## config.mk

```make
export PLATFORM = asap7
export DESIGN_NAME = wb_arbiter
export DESIGN_NICKNAME = d
export VERILOG_FILES = /design/src/rtl/wb_arbiter_pkg.sv /design/src/rtl/wb_arbiter_rr_picker.sv /design/src/rtl/wb_arbiter.sv
export SDC_FILE = /design/constraint.sdc
export NUM_CORES = 1
export LEC_CHECK = 0
export ABC_CLOCK_PERIOD_IN_PS = 1945
export BUFFER_PORTS_ARGS = -buffer_cell BUFx2_ASAP7_75t_R
export CORE_ASPECT_RATIO = 1.4
export CORE_MARGIN = 3
export CORE_UTILIZATION = 55
export CORNER = WC
export DETAILED_ROUTE_END_ITERATION = 7
export MAX_ROUTING_LAYER = M5
export PLACE_DENSITY = 0.87
export SLEW_MARGIN = 20
export SYNTH_ARGS = -nofsm -noshare
export SYNTH_HDL_FRONTEND = slang
export SYNTH_SLANG_ARGS = --single-unit
```

## constraint.sdc

```tcl
# times in ps, capacitances in fF
create_clock -name clk -period 1945 [get_ports clk]
set_clock_uncertainty 10 [all_clocks]
set_input_delay 389 -clock clk [delete_from_list [all_inputs] [get_ports clk]]
set_output_delay 389 -clock clk [all_outputs]
set_load 5 [all_outputs]
```

## src/rtl/wb_arbiter_pkg.sv

```systemverilog
// Shared definitions for the write-back arbiter.
// Holds the unit index constants, the unit count, the register-number
// and data widths, and a helper that steps a unit index forward with
// wrap-around.
package wb_arbiter_pkg;

  localparam int NUM_UNITS = 5;
  localparam int UNIT_W    = 3;
  localparam int RN_W      = 6;
  localparam int DATA_W    = 64;

  localparam logic [UNIT_W-1:0] ALU1    = 3'd0;
  localparam logic [UNIT_W-1:0] ALU2    = 3'd1;
  localparam logic [UNIT_W-1:0] ADVINT  = 3'd2;
  localparam logic [UNIT_W-1:0] MEMUNIT = 3'd3;
  localparam logic [UNIT_W-1:0] BRANCH  = 3'd4;

  // Unit that follows u in arbitration order, wrapping branch -> alu1.
  function automatic logic [UNIT_W-1:0] next_unit(input logic [UNIT_W-1:0] u);
    return (u == 3'(NUM_UNITS - 1)) ? ALU1 : u + 3'd1;
  endfunction

endpackage

```

## src/rtl/wb_arbiter_rr_picker.sv

```systemverilog
// rr_picker: returns the first set bit of a NUM_UNITS-wide request vector
// at or after a start index, wrapping around.
// Ports:
//   req_i    request vector, bit n = unit n
//   start_i  first index to consider (must be < NUM_UNITS)
//   found_o  at least one request bit is set
//   idx_o    index of the selected request (0 when found_o=0)
module rr_picker
  import wb_arbiter_pkg::*;
(
  input  logic [NUM_UNITS-1:0] req_i,
  input  logic [UNIT_W-1:0]    start_i,
  output logic                 found_o,
  output logic [UNIT_W-1:0]    idx_o
);

  // Scan from the farthest offset down to offset 0 so the closest
  // requester to start_i is the last (winning) assignment.
  always_comb begin
    int k;
    k       = 0;
    found_o = 1'b0;
    idx_o   = '0;
    for (int i = NUM_UNITS - 1; i >= 0; i--) begin
      k = (int'(start_i) + i) % NUM_UNITS;
      if (req_i[k]) begin
        found_o = 1'b1;
        idx_o   = UNIT_W'(k);
      end
    end
  end

endmodule

```

## src/rtl/wb_arbiter.sv

```systemverilog
// wb_arbiter: grants up to two finished execution-unit results per cycle
// to the two register-file write ports.
//
// Handshake: a unit holds <u>_done=1 with stable rd/data until it sees
// <u>_ack=1 (combinational, same cycle); after that cycle it drops or
// replaces the result. A granted result appears on wrN_* one edge later.
//
// Ports:
//   clk, rst                 clock, synchronous active-high reset
//   <u>_done/_rd/_data       unit results (alu1, alu2, advint, memunit, branch)
//   advint_rd2/_data2        advint second result (rd2=0: none)
//   <u>_ack                  grant back to each unit
//   wr1_*/wr2_*              registered register-file write ports
//   reg1/2_finished          write register number when enabled, else 0
//   dbg_ptr_o                current priority pointer
//
// Configuration: define WB_ROUND_ROBIN_EN to rotate the priority pointer
// past the last granted unit; otherwise priority is static with alu1 highest.
module wb_arbiter
  import wb_arbiter_pkg::*;
(
  input  logic              clk,
  input  logic              rst,
  input  logic              alu1_done,
  input  logic [RN_W-1:0]   alu1_rd,
  input  logic [DATA_W-1:0] alu1_data,
  input  logic              alu2_done,
  input  logic [RN_W-1:0]   alu2_rd,
  input  logic [DATA_W-1:0] alu2_data,
  input  logic              advint_done,
  input  logic [RN_W-1:0]   advint_rd,
  input  logic [DATA_W-1:0] advint_data,
  input  logic [RN_W-1:0]   advint_rd2,
  input  logic [DATA_W-1:0] advint_data2,
  input  logic              memunit_done,
  input  logic [RN_W-1:0]   memunit_rd,
  input  logic [DATA_W-1:0] memunit_data,
  input  logic              branch_done,
  input  logic [RN_W-1:0]   branch_rd,
  input  logic [DATA_W-1:0] branch_data,
  output logic              alu1_ack,
  output logic              alu2_ack,
  output logic              advint_ack,
  output logic              memunit_ack,
  output logic              branch_ack,
  output logic              wr1_en,
  output logic [RN_W-1:0]   wr1_rn,
  output logic [DATA_W-1:0] wr1_data,
  output logic              wr2_en,
  output logic [RN_W-1:0]   wr2_rn,
  output logic [DATA_W-1:0] wr2_data,
  output logic [RN_W-1:0]   reg1_finished,
  output logic [RN_W-1:0]   reg2_finished,
  output logic [UNIT_W-1:0] dbg_ptr_o
);

  logic [NUM_UNITS-1:0] req, req_b, gnt;
  logic [RN_W-1:0]      rd_arr   [NUM_UNITS];
  logic [DATA_W-1:0]    data_arr [NUM_UNITS];

  assign req = {branch_done, memunit_done, advint_done, alu2_done, alu1_done};
  assign rd_arr   = '{alu1_rd, alu2_rd, advint_rd, memunit_rd, branch_rd};
  assign data_arr = '{alu1_data, alu2_data, advint_data, memunit_data, branch_data};

  logic [UNIT_W-1:0] ptr_q, ptr_d;
  logic              a_found, b_found;
  logic [UNIT_W-1:0] a_idx, b_idx;
  logic              adv_dual, a_dual, b_ok;

  // advint carrying two results needs both ports, so it may only win grant A.
  assign adv_dual = advint_done && (advint_rd2 != '0);

  rr_picker u_pick_a (
    .req_i   (req),
    .start_i (ptr_q),
    .found_o (a_found),
    .idx_o   (a_idx)
  );

  always_comb begin
    req_b        = req;
    req_b[a_idx] = 1'b0;
    if (adv_dual) req_b[ADVINT] = 1'b0;
  end

  rr_picker u_pick_b (
    .req_i   (req_b),
    .start_i (next_unit(a_idx)),
    .found_o (b_found),
    .idx_o   (b_idx)
  );

  assign a_dual = a_found && (a_idx == ADVINT) && adv_dual;

  // Grant B is withheld when it would write the same nonzero register as A.
  assign b_ok = a_found && !a_dual && b_found &&
                !((rd_arr[b_idx] != '0) && (rd_arr[b_idx] == rd_arr[a_idx]));

  assign gnt = (a_found ? (5'd1 << a_idx) : 5'd0) | (b_ok ? (5'd1 << b_idx) : 5'd0);

  assign {branch_ack, memunit_ack, advint_ack, alu2_ack, alu1_ack} = rst ? '0 : gnt;

  // Write-port next state.
  logic              wr1_en_q, wr1_en_d, wr2_en_q, wr2_en_d;
  logic [RN_W-1:0]   wr1_rn_q, wr1_rn_d, wr2_rn_q, wr2_rn_d;
  logic [DATA_W-1:0] wr1_data_q, wr1_data_d, wr2_data_q, wr2_data_d;

  always_comb begin
    wr1_en_d   = 1'b0;
    wr1_rn_d   = '0;
    wr1_data_d = '0;
    wr2_en_d   = 1'b0;
    wr2_rn_d   = '0;
    wr2_data_d = '0;
    // A granted rd=0 result is acked but leaves its port idle.
    if (a_found && (rd_arr[a_idx] != '0)) begin
      wr1_en_d   = 1'b1;
      wr1_rn_d   = rd_arr[a_idx];
      wr1_data_d = data_arr[a_idx];
    end
    if (a_dual) begin
      wr2_en_d   = 1'b1;
      wr2_rn_d   = advint_rd2;
      wr2_data_d = advint_data2;
    end else if (b_ok && (rd_arr[b_idx] != '0)) begin
      wr2_en_d   = 1'b1;
      wr2_rn_d   = rd_arr[b_idx];
      wr2_data_d = data_arr[b_idx];
    end
  end

  // Pointer next state.
`ifdef WB_ROUND_ROBIN_EN
  always_comb begin
    ptr_d = ptr_q;
    if (b_ok)         ptr_d = next_unit(b_idx);
    else if (a_found) ptr_d = next_unit(a_idx);
  end
`else
  assign ptr_d = ALU1;
`endif

  // State registers.
  always_ff @(posedge clk) begin
    if (rst) begin
      ptr_q      <= ALU1;
      wr1_en_q   <= 1'b0;
      wr1_rn_q   <= '0;
      wr1_data_q <= '0;
      wr2_en_q   <= 1'b0;
      wr2_rn_q   <= '0;
      wr2_data_q <= '0;
    end else begin
      ptr_q      <= ptr_d;
      wr1_en_q   <= wr1_en_d;
      wr1_rn_q   <= wr1_rn_d;
      wr1_data_q <= wr1_data_d;
      wr2_en_q   <= wr2_en_d;
      wr2_rn_q   <= wr2_rn_d;
      wr2_data_q <= wr2_data_d;
    end
  end

  // Outputs.
  assign wr1_en        = wr1_en_q;
  assign wr1_rn        = wr1_rn_q;
  assign wr1_data      = wr1_data_q;
  assign wr2_en        = wr2_en_q;
  assign wr2_rn        = wr2_rn_q;
  assign wr2_data      = wr2_data_q;
  assign reg1_finished = wr1_en_q ? wr1_rn_q : '0;
  assign reg2_finished = wr2_en_q ? wr2_rn_q : '0;
  assign dbg_ptr_o     = ptr_q;

endmodule

```

=== Word level (Yosys, flattened, before mapping) ===
Index checks and enable logic that the tools add are counted.
Widths: inputs -> output; s select.

* Reductions and logical operators: 16
* Eq/ne operators: 3
* Magnitude comparators: 9
* Multiplexer cells: 63
* Add/subtract/negate cells: 5
* Divide/modulo/power cells: 5
* Shift-type cells: 2
* Bitwise operators: 6

{| class="wikitable"
|+ Operators by type and width
! kind !! number
|-
| $bmux 64 s3 || 2
|-
| $mux 64 || 6
|-
| $lt 32x5->1 const B || 5
|-
| $mod 32x4->32 const B || 4
|-
| $mux 6 || 8
|-
| $bmux 6 s3 || 2
|-
| $mux 3 || 11
|-
| $mod 4x4->32 const B || 1
|-
| $mux 1 || 25
|-
| $reduce_bool 6->1 || 3
|-
| $bmux 1 s3 || 5
|-
| $mux 5 || 3
|-
| $logic_and 1x1->1 || 10
|-
| $shl 1x3->5 const A || 2
|-
| $add 3x2->4 const B || 2
|-
| $ge 4x4->1 const B || 2
|-
| $not 3->4 || 2
|-
| $eq 6x6->1 || 1
|-
| $and 5x5->5 || 1
|-
| $not 5->5 || 1
|-
| $or 5x5->5 || 1
|-
| $add 3x1->4 const B || 1
|-
| $add 3x3->4 const B || 1
|-
| $lt 3x4->1 const B || 1
|-
| other kinds (8) || 9
|}

* Output and inout bits: 162
* Flip-flop bits (word level): 142
* Logic and storage cells: 115

=== Depth between registers and ports, before layout ===
Gate-level depths: netlist of run 1.

* Word-level depth: 31
* Depth in mapped cells: 14

=== Hierarchy ===
A second synthesis of run 1 with hierarchy kept.

* Cell total of the unflattened synthesis: 2043
* Area, all modules: 216.790 sq um

{| class="wikitable"
|+ By module, submodules not included
! module !! sequential area each (sq um) !! cells each !! area each (sq um) !! times used
|-
| wb_arbiter || 41.407 || 1821 || 194.789 || 1
|-
| rr_picker at u_pick_a || 0.000 || 111 || 11.285 || 1
|-
| rr_picker at u_pick_b || 0.000 || 111 || 10.716 || 1
|}

=== Least setup slack after synthesis of run 1 ===
OpenSTA, ideal clock, no wires.

* Path kind: input to output
* From: input advint_rd2[1]
* To: output advint_ack
* Slack: 622.2 ps
* Arrival: 923.8 ps
* Data required time: 1546.0 ps
* Stages: 11
* Cell sequence: OR4x1 OR5x1 BUFx6f BUFx6f AO221x1 NAND2x1 XNOR2x2 AO22x1 OR3x1 AO32x1 BUFx2

* Word-level cells in the longest chain between the ends: 22

{| class="wikitable"
|+ Ends and longest elaborated chain
! what !! line !! text
|-
| start, declared || wb_arbiter.sv:33 || <nowiki>input logic [RN_W-1:0] advint_rd2,</nowiki>
|-
| $reduce_bool 6->1 * || wb_arbiter.sv:71 || <nowiki>assign adv_dual = advint_done && (advint_rd2 != '0);</nowiki>
|-
| $logic_and 1x1->1 * || wb_arbiter.sv:71 ||
|-
| $mux 1 || wb_arbiter.sv:83 || <nowiki>if (adv_dual) req_b[ADVINT] = 1'b0;</nowiki>
|-
| $bmux 1 s3 || wb_arbiter_rr_picker.sv:26 || <nowiki>if (req_i[k]) begin</nowiki>
|-
| $mux 1 (not written as such) (2 in series) || wb_arbiter_rr_picker.sv:26 ||
|-
| $mux 3 (5 in series) || wb_arbiter_rr_picker.sv:26 ||
|-
| $not 3->4 (not written as such) || wb_arbiter.sv:97 || <nowiki>!((rd_arr[b_idx] != '0) && (rd_arr[b_idx] == rd_arr[a_idx]));</nowiki>
|-
| $bmux 6 s3 || wb_arbiter.sv:97 ||
|-
| $mux 6 (not written as such) (2 in series) || wb_arbiter.sv:97 ||
|-
| $eq 6x6->1 or $reduce_bool 6->1 (tied branches) || wb_arbiter.sv:97 ||
|-
| $logic_and 1x1->1 || wb_arbiter.sv:97 ||
|-
| $logic_not 1->1 || wb_arbiter.sv:97 ||
|-
| $logic_and 1x1->1 || wb_arbiter.sv:96 || <nowiki>assign b_ok = a_found && !a_dual && b_found &&</nowiki>
|-
| $mux 5 * || wb_arbiter.sv:99 || <nowiki>assign gnt = (a_found ? (5'd1 << a_idx) : 5'd0) | (b_ok ? (5'd1 << b_idx) : 5'd0);</nowiki>
|-
| $or 5x5->5 * || wb_arbiter.sv:99 ||
|-
| $mux 5 * || wb_arbiter.sv:101 || <nowiki>assign {branch_ack, memunit_ack, advint_ack, alu2_ack, alu1_ack} = rst ? '0 : gnt;</nowiki>
|-
| end, declared || wb_arbiter.sv:43 || <nowiki>output logic advint_ack,</nowiki>
|}

Every way passes the cells marked *; elsewhere a longest branch is shown, timed or not. The select of a mux whose other input is x is not followed.

=== Final worst setup path of run 1 ===
* From: input alu1_done
* To: output memunit_ack

* Word-level cells in the longest chain between the ends: 27

{| class="wikitable"
|+ Ends and longest elaborated chain
! what !! line !! text
|-
| start, declared || wb_arbiter.sv:24 || <nowiki>input logic alu1_done,</nowiki>
|-
| branches (longest 25 deep; another with $mod 32x4->32) || - ||
|-
| $or 5x5->5 * || wb_arbiter.sv:99 ||
|-
| $mux 5 * || wb_arbiter.sv:101 ||
|-
| end, declared || wb_arbiter.sv:44 || <nowiki>output logic memunit_ack,</nowiki>
|}

Mark *: on every way between the ends. The select of a mux whose other input is x is not followed.

==> impl_metrics.csv, run 1 <==
group,metric,value,unit
status,status,"finished, final reports clean",
final_layout,final_nets,2454,
final_layout,stdcell_area,220,sq um
timing,worst_slack,379,ps
timing,slew_viol_final,0,
setup_path,path_max_fanout,110,
power_and_ir_drop,p_int,197,uW
die,start_util,0.565,
timing,max_freq,0.639,GHz
power_and_ir_drop,power_frac_seq,0.282,
worst_hold_path,hold_depth,2,
power_and_ir_drop,power,287,uW
setup_path,cp_slowest_cell,"NAND2x1",
setup_path,cpPeakStageDelay,89,ps
timing,finalCritPeriodShare,0.805,
clock_tree,path_clk_slew,26,ps
synth,yosysSeqAreaShare,0.227,
global_routing,track_usage,0.199,
placement,numPortBuffers,585,
clock_tree,cts_setup_buffers,0,
power_and_ir_drop,p_sw,87.3,uW
final_layout,syn_to_final_growth,20.3,%
global_routing,grt_pass1_wl,11.0,mm
timing,worst_pin_slew,255,ps
setup_path,cp_num_buf_inv,3,
clock_tree,cts_sinks,142,
global_routing,grt_max_degree,111,
timing,final-hold-violation-count,0,
run,max_cap_violations,0,
clock_tree,cts_tree,"built",
drt,drt_wl_total,8.07,mm
setup_path,path_cells,"BUFx2, NOR2x1, OR5x1, BUFx6f, NAND2x1, AO221x1, AND3x1, OAI22x1, AO221x1, OR3x1, AO32x1, BUFx2",
timing,setup_viol,0,
clock_tree,root_buffer,"BUFx4",
drt,dr.first_iter.drc_count,750,
setup_path,critPathRequiredTime,1546,ps
drt,drcViolationCount,0,
die,core,323,sq um
die,top_level_ports,589,
placement,pre_cts_slack,397,ps
global_routing,overflow,0,
clock_tree,clockBufferDepth,2,
timing,final.setup.tns,0,ps
placement,place_area,211,sq um
power_and_ir_drop,pwr-share-comb,0.385,
placement,globalplace.congestion,0.706,
die,die_w,21.4,microns
global_routing,grt_pass1_vias,16700,
drt,num_vias,19200,
clock_tree,cts_buffers,17,
worst_hold_path,hp-start,"advint_data2[52]",
setup_path,cp-start-kind,"input port",
power_and_ir_drop,p_per_area,1310,nW/um^2
synth,synthArstFlopShare,0,
die,die_area,589,sq um
power_and_ir_drop,pwr-share-clk,0.333,
clock_tree,htree_levels,4,
power_and_ir_drop,swShare,0.305,
die,die_y,27.6,microns
timing,rsz0062_at_grt,"no",
clock_tree,cts_resized,0,
die,num_rows,78,
timing,slew-limit-headroom,0.203,
timing,period_needed,1566,ps
clock_tree,hold_buffers,0,
synth,syn_area,182,sq um
power_and_ir_drop,leakage,2570,nW
synth,synthCells,1653,
drt,wl_per_cell,3.67,microns
synth,yosys_most_used_dff,"DFFHQNx1",
synth,ys_types,36,
drt,antenna_left,0,
worst_hold_path,hp-class,"in -> reg",
synth,synth_seq_cells,142,
setup_path,startpoint,"alu1_done",
setup_path,endpoint_kind,"output pin",
final_layout,drive_gt1_frac,0.487,
synth,syn_area_per_cell,0.110,sq um
setup_path,cpLargestDelayFamily,"simple AND/OR/NAND/NOR gates",
final_layout,num-fill-cells,1739,
power_and_ir_drop,ir_worst_vdd,0.787,mV
worst_hold_path,hold_end,"wr2_data[52]$_SDFF_PP0_",
final_layout,antenna_cells,0,
placement,hpwl,6.28,mm
drt,dr.pass1.iters,7,
drt,viasPerCell,8.76,
setup_path,path_class,"in -> out",
setup_path,worst-endpoint-arrival,1167,ps
synth,yosys_warnings,1,
[cells in the mapped netlist, drive strengths merged, types with 2 or more instances]
cell type  count  share of area
XOR2           3         0.0026
AND3         212           0.10
OR4           10         0.0056
AO221        110          0.088
DFFHQN       142           0.23
NAND2          9         0.0043
AND4           2         0.0011
OR2           42          0.020
AOI21          6         0.0038
AO222         31          0.030
AO22           2         0.0014
NOR2          19         0.0091
INV          157          0.038
OR3           50          0.024
AOI211         2         0.0019
OA21           2         0.0011
AO21         302           0.14
OA222          4         0.0038
AND2          84          0.040
AO31           5         0.0064
OA211        169           0.11
BUF          263           0.12
OAI21         10         0.0064
AO32           8         0.0051
[area by class of cell]
type / instances / area, sq um / area share
clock inverters: 3 / 0.306 / 0.00139
well taps: 156 / 4.55 / 0.0207
flip-flops and latches: 142 / 41.4 / 0.189
repair buffers: 616 / 46.1 / 0.210
inverters: 157 / 6.91 / 0.0315
multi-input cells: 1090 / 113 / 0.513
clock buffers: 29 / 7.38 / 0.0336
tie cells: 3 / 0.131 / 0.000598
[state kept, by name, indices dropped and copies added (netlist names)]
name      flops
wr1_data     64
wr2_data     64
wr1_rn        6
wr2_rn        6
wr1_en        1
wr2_en        1
[cells in the final DEF, fill, tap and decap left out, types with 2 or more instances in the layout]
cell,Yosys,routed
INVx1,157,156
AOI211x1,2,2
BUFx6f,17,5
AO222x2,31,31
BUFx2,183,602
OAI21x1,10,10
AND2x2,84,84
AO22x1,2,2
NAND2x1,9,9
BUFx10,0,18
OA211x2,169,169
AND4x1,2,2
TIELOx1,1,3
AO21x1,302,301
OA222x2,4,4
AOI21x1,6,6
BUFx16f,0,2
OR4x1,10,10
BUFx5,0,4
DFFHQNx1,142,142
BUFx4f,0,3
OA21x2,2,2
AO32x1,8,8
AND3x1,212,212
AO31x2,5,5
BUFx24,0,8
AO221x1,110,110
XOR2x2,3,3
BUFx3,62,2
OR3x1,50,50
INVx6,0,2
NOR2x1,19,19
OR2x2,42,42
[worst max-delay path by stage]
stage,slack [ps],end,depth (start not counted)
2_1_floorplan,622,advint_ack,11
3_3_place_gp,411,advint_ack,12
3_5_place_dp,397,advint_ack,12
4_1_cts,393,advint_ack,12
5_1_grt,363,advint_ack,12
6_report,379,memunit_ack,12
[power by group through the flow]
stage | Clock [mW] | Combinational [mW] | Sequential, mW
finish | 0.0955 | 0.110 | 0.0807
global route | 0.0977 | 0.114 | 0.0809
CTS | 0.0952 | 0.109 | 0.0807
detailed placement | 0 | 0.109 | 0.0829
global placement | 0 | 0.107 | 0.0828
floorplan | 0 | 0.0853 | 0.0823
[cells by family after synthesis]
family / after synthesis / share of synthesized area
buffers and inverters: 420 / 0.155
AO/OA/AOI/OAI: 654 / 0.404
AND/OR/NAND/NOR: 432 / 0.210
XOR/XNOR: 4 / 0.00352
other: 1 / 0.000240
flip-flops: 142 / 0.227
[metrics by stage]
step | hold slack (ps) | std cells | util
after floorplan | 417 | 1655 | -
after global placement | 435 | 2158 | 0.652
final | 298 | 2196 | 0.680
after CTS | 294 | 2192 | 0.677
after detailed placement | 435 | 2160 | 0.653
after global routing | 288 | 2196 | 0.680
[per-layer routing]
layer | vias to the layer above | wire length, microns | global-route usage | share of wire
M7 | - | 0 | - | 0
M6 | 0 | 0 | - | 0
M5 | 0 | 715 | 0.0758 | 0.089
M4 | 465 | 1710 | 0.0980 | 0.21
M3 | 2547 | 3530 | 0.296 | 0.44
M2 | 9454 | 2110 | 0.283 | 0.26
M1 | 6764 | - | - | -
(Power assumes the default switching activity.)
==> run 2: changes to the inputs <==
--- a/config.mk
+++ b/config.mk
@@ -5,15 +5,15 @@
 export SDC_FILE = /design/constraint.sdc
 export NUM_CORES = 1
 export LEC_CHECK = 0
-export ABC_CLOCK_PERIOD_IN_PS = 1945
+export ABC_CLOCK_PERIOD_IN_PS = 1550
 export BUFFER_PORTS_ARGS = -buffer_cell BUFx2_ASAP7_75t_R
 export CORE_ASPECT_RATIO = 1.4
 export CORE_MARGIN = 3
-export CORE_UTILIZATION = 55
+export CORE_UTILIZATION = 51
 export CORNER = WC
 export DETAILED_ROUTE_END_ITERATION = 7
 export MAX_ROUTING_LAYER = M5
-export PLACE_DENSITY = 0.87
+export PLACE_DENSITY = 0.82
 export SLEW_MARGIN = 20
 export SYNTH_ARGS = -nofsm -noshare
 export SYNTH_HDL_FRONTEND = slang
==> constraint.sdc (replaced) <==
# times in ps, capacitances in fF
create_clock -name clk -period 1550 [get_ports clk]
set_clock_uncertainty 10 [all_clocks]
set_input_delay 310 -clock clk [delete_from_list [all_inputs] [get_ports clk]]
set_output_delay 310 -clock clk [all_outputs]
set_load 5 [all_outputs]
==> impl_metrics.csv, run 2 (same netlist as run 1, synthesis figures left out) <==
group,metric,value,unit
status,status,"finished, final reports clean",
timing,slew_viol_final,0,
setup_path,cp-start-kind,"input port",
timing,worst_pin_slew,245,ps
die,start_util,0.517,
placement,globalplace.congestion,0.683,
power_and_ir_drop,p_sw,112,uW
drt,antenna_left,0,
setup_path,endpoint_kind,"output pin",
timing,setup_viol,0,
clock_tree,cts_resized,0,
drt,dr.first_iter.drc_count,883,
timing,final-hold-violation-count,0,
placement,place_area,211,sq um
die,die_y,28.4,microns
drt,wl_per_cell,3.58,microns
worst_hold_path,hp-class,"in -> reg",
clock_tree,root_buffer,"BUFx8",
global_routing,grt_pass1_wl,10.9,mm
clock_tree,cts_tree,"built",
timing,max_freq,0.742,GHz
final_layout,final_cell_mix,"610 x BUFx2, 301 x AO21x1, 212 x AND3x1",
placement,numPortBuffers,585,
die,top_level_ports,589,
power_and_ir_drop,pwr-share-clk,0.343,
power_and_ir_drop,swShare,0.309,
die,die_w,22.0,microns
drt,dr.pass1.iters,5,
power_and_ir_drop,p_per_area,1650,nW/um^2
final_layout,mostFrequentLayoutCell,"BUFx2",
drt,num_vias,19100,
power_and_ir_drop,leakage,2590,nW
setup_path,path_max_fanout,33,
power_and_ir_drop,power,363,uW
timing,worst_slack,203,ps
clock_tree,cts_setup_buffers,0,
final_layout,drive_gt1_frac,0.489,
timing,worst_hold_slack,233,ps
final_layout,final_nets,2462,
worst_hold_path,hold_depth,2,
power_and_ir_drop,power_frac_seq,0.280,
die,core,353,sq um
clock_tree,cts_buffers,17,
setup_path,worst-endpoint-arrival,1027,ps
die,num_rows,82,
final_layout,antenna_cells,0,
placement,pre_cts_slack,218,ps
global_routing,track_usage,0.186,
power_and_ir_drop,p_int,248,uW
global_routing,overflow,0,
placement,hpwl,6.21,mm
final_layout,syn_to_final_growth,21.0,%
setup_path,path_class,"in -> out",
clock_tree,hold_buffers,0,
timing,slew-limit-headroom,0.235,
drt,drcViolationCount,0,
final_layout,stdcell_area,221,sq um
placement,placed_cells,2174,
setup_path,critPathRequiredTime,1230,ps
drt,viasPerCell,8.62,
power_and_ir_drop,ir_worst_vdd,1.34,mV
timing,period_needed,1347,ps
final_layout,final_util,0.626,
final_layout,fin_cells,2212,
timing,rsz0062_at_grt,"no",
timing,final.setup.tns,0,ps
power_and_ir_drop,pwr-share-comb,0.377,
clock_tree,htree_levels,4,
drt,drt_wl_total,7.91,mm
global_routing,grt_max_degree,96,
clock_tree,path_clk_slew,19,ps
run,max_cap_violations,0,
clock_tree,clockBufferDepth,2,
clock_tree,cts_sinks,142,
global_routing,grt_pass1_vias,16900,
die,die_area,624,sq um
timing,finalCritPeriodShare,0.869,
-- run 2: worst max-delay path: stages --
cell     delay (ps)
BUFx2            56
OR3x1            86
AND2x2          107
NAND2x1          99
AO221x1          80
AND3x1           51
OAI22x1          21
AO221x1          60
OR3x1            52
AO32x1           51
BUFx2            46
-- run 2: path summary, 6_finish.rpt --
path | start | end | slack (ps)
max | alu1_done | advint_ack | 203
min | advint_data2[21] | wr2_data[21]$_SDFF_PP0_ | 233
-- run 2: cell type report --
type	instances	area [sq um]
clock inverters	7	0.700
repair buffers	624	46.7
inverters	157	6.91
clock buffers	25	7.39
fillers	1986	132
tie cells	3	0.131
well taps	164	4.78
flip-flops and latches	142	41.4
multi-input cells	1090	113
-- run 2: power by group through the flow --
stage / sequential (mW) / clock [mW] / combinational, mW
global placement: 0.104 / 0 / 0.134
detailed placement: 0.104 / 0 / 0.135
global route: 0.102 / 0.128 / 0.141
finish: 0.102 / 0.125 / 0.137
CTS: 0.102 / 0.125 / 0.136
floorplan: 0.103 / 0 / 0.107
-- run 2: metal layers --
layer  global-route usage  vias to the layer above  wire (microns)  part of all wire
M7                      -                        -               0                 0
M6                      -                        0               0                 0
M5                 0.0832                        0             820              0.10
M4                 0.0856                      479            1570              0.20
M3                  0.266                     2370            3320              0.42
M2                  0.271                     9436            2200              0.28
M1                      -                     6780               -                 -
==> run 3: changes to the inputs <==
--- a/config.mk
+++ b/config.mk
@@ -14,6 +14,7 @@
 export DETAILED_ROUTE_END_ITERATION = 7
 export MAX_ROUTING_LAYER = M5
 export PLACE_DENSITY = 0.82
+export RECOVER_POWER = 100
 export SLEW_MARGIN = 20
 export SYNTH_ARGS = -nofsm -noshare
 export SYNTH_HDL_FRONTEND = slang
==> impl_metrics.csv, run 3 (same netlist as run 1, synthesis figures left out) <==
group,metric,value,unit
global_routing,grt_max_degree,96,
placement,hpwl,6.21,mm
drt,dr.first_iter.drc_count,867,
power_and_ir_drop,p_per_area,1650,nW/um^2
setup_path,critPathRequiredTime,1230,ps
global_routing,track_usage,0.186,
final_layout,antenna_cells,0,
setup_path,path_max_fanout,49,
placement,numPortBuffers,585,
power_and_ir_drop,leakage,2590,nW
die,die_y,28.4,microns
clock_tree,hold_buffers,0,
die,start_util,0.517,
worst_hold_path,hp-class,"in -> reg",
final_layout,final_nets,2462,
clock_tree,cts_buffers,17,
clock_tree,cts_setup_buffers,0,
die,die_area,624,sq um
drt,drcViolationCount,0,
timing,max_freq,0.728,GHz
drt,wl_m3,3.34,mm
clock_tree,clockBufferDepth,2,
placement,globalplace.congestion,0.683,
die,core,353,sq um
die,num_rows,82,
clock_tree,path_clk_slew,19,ps
clock_tree,cts_tree,"built",
drt,m2_length,2.20,mm
final_layout,mostFrequentLayoutCell,"BUFx2",
final_layout,drive_gt1_frac,0.489,
drt,dr.pass1.iters,4,
timing,rsz0062_at_grt,"no",
global_routing,grt_pass1_wl,10.9,mm
timing,finalCritPeriodShare,0.887,
setup_path,path_class,"in -> out",
drt,num_vias,19000,
placement,placed_cells,2174,
timing,slew-limit-headroom,0.100,
status,status,"finished, final reports clean",
drt,viasPerCell,8.59,
clock_tree,root_buffer,"BUFx8",
final_layout,fin_cells,2212,
timing,final-hold-violation-count,0,
clock_tree,cts_resized,0,
global_routing,overflow,0,
timing,setup_viol,0,
timing,slew_viol_final,0,
final_layout,syn_to_final_growth,20.8,%
timing,period_needed,1375,ps
drt,dr_wl_m4,1.56,mm
setup_path,endpoint_kind,"output pin",
global_routing,grt_pass1_vias,16900,
run,max_cap_violations,0,
setup_path,crit_path_end,"advint_ack",
drt,antenna_left,0,
final_layout,final_cell_mix,"613 x BUFx2, 301 x AO21x1, 212 x AND3x1",
power_and_ir_drop,power,363,uW
setup_path,startpoint,"alu1_done",
setup_path,worst-endpoint-arrival,1055,ps
die,top_level_ports,589,
die,die_w,22.0,microns
final_layout,final_util,0.625,
clock_tree,cts_sinks,142,
drt,drt_wl_total,7.91,mm
power_and_ir_drop,ir_worst_vdd,1.34,mV
drt,wl_per_cell,3.58,microns
setup_path,cp-start-kind,"input port",
timing,worst_pin_slew,288,ps
timing,final.setup.tns,0,ps
clock_tree,htree_levels,4,
-- run 3: cell types whose count changed in the layout (fill, tap and decap cells not counted) --
cell    previous run  this run
BUFx10             2         0
BUFx2            610       613
BUFx3              5         4
-- run 3: layout make-up --
class                   count  area, sq um
clock inverters             7        0.700
tie cells                   3        0.131
well taps                 164         4.78
flip-flops and latches    142         41.4
clock buffers              25         7.39
fillers                  1992          132
repair buffers            624         46.5
inverters                 157         6.91
multi-input cells        1090          113
-- run 3: worst max-delay path, stage by stage --
cell and delay (ps):
BUFx2 56, NOR2x1 43, BUFx2 142, NAND2x1 59, OA222x2 65, AO32x1 62, OA211x2 66, AO211x2 37
AO221x1 58, OR3x1 52, AO32x1 51, BUFx2 46
-- run 3: power breakdown --
part           internal [mW]  switching (mW)
clock network         0.0826          0.0419
registers             0.0980         0.00309
logic                 0.0675          0.0673
-- run 3: routing by layer --
layer	track usage	vias to the layer above	part of all wire
M2	0.271	9486	0.28
M5	0.0832	0	0.10
M3	0.266	2296	0.42
M1	-	6780	-
M4	0.0856	438	0.20
M6	-	0	0
M7	-	-	0
-- run 3: worst min path at each step --
stage,cells past startpoint,end,from,slack (ps)
6_report,2,wr2_data[21]$_SDFF_PP0_,advint_data2[21],232
3_5_place_dp,2,wr2_data[18]$_SDFF_PP0_,advint_data2[18],356
2_1_floorplan,2,wr1_data[0]$_SDFF_PP0_,branch_data[0],338
3_3_place_gp,2,wr2_data[56]$_SDFF_PP0_,advint_data2[56],356
4_1_cts,2,wr2_data[44]$_SDFF_PP0_,advint_data2[44],227
5_1_grt,2,wr2_data[0]$_SDFF_PP0_,advint_data2[0],228
-- run 3: per-stage QoR --
step / instance area (sq um) / hold WS (ps) / worst slack [ps]
after global routing: 220 / 228 / 159
after global placement: 211 / 356 / 230
after detailed placement: 211 / 356 / 218
final: 220 / 232 / 175
after CTS: 219 / 227 / 217
after floorplan: 183 / 338 / 385
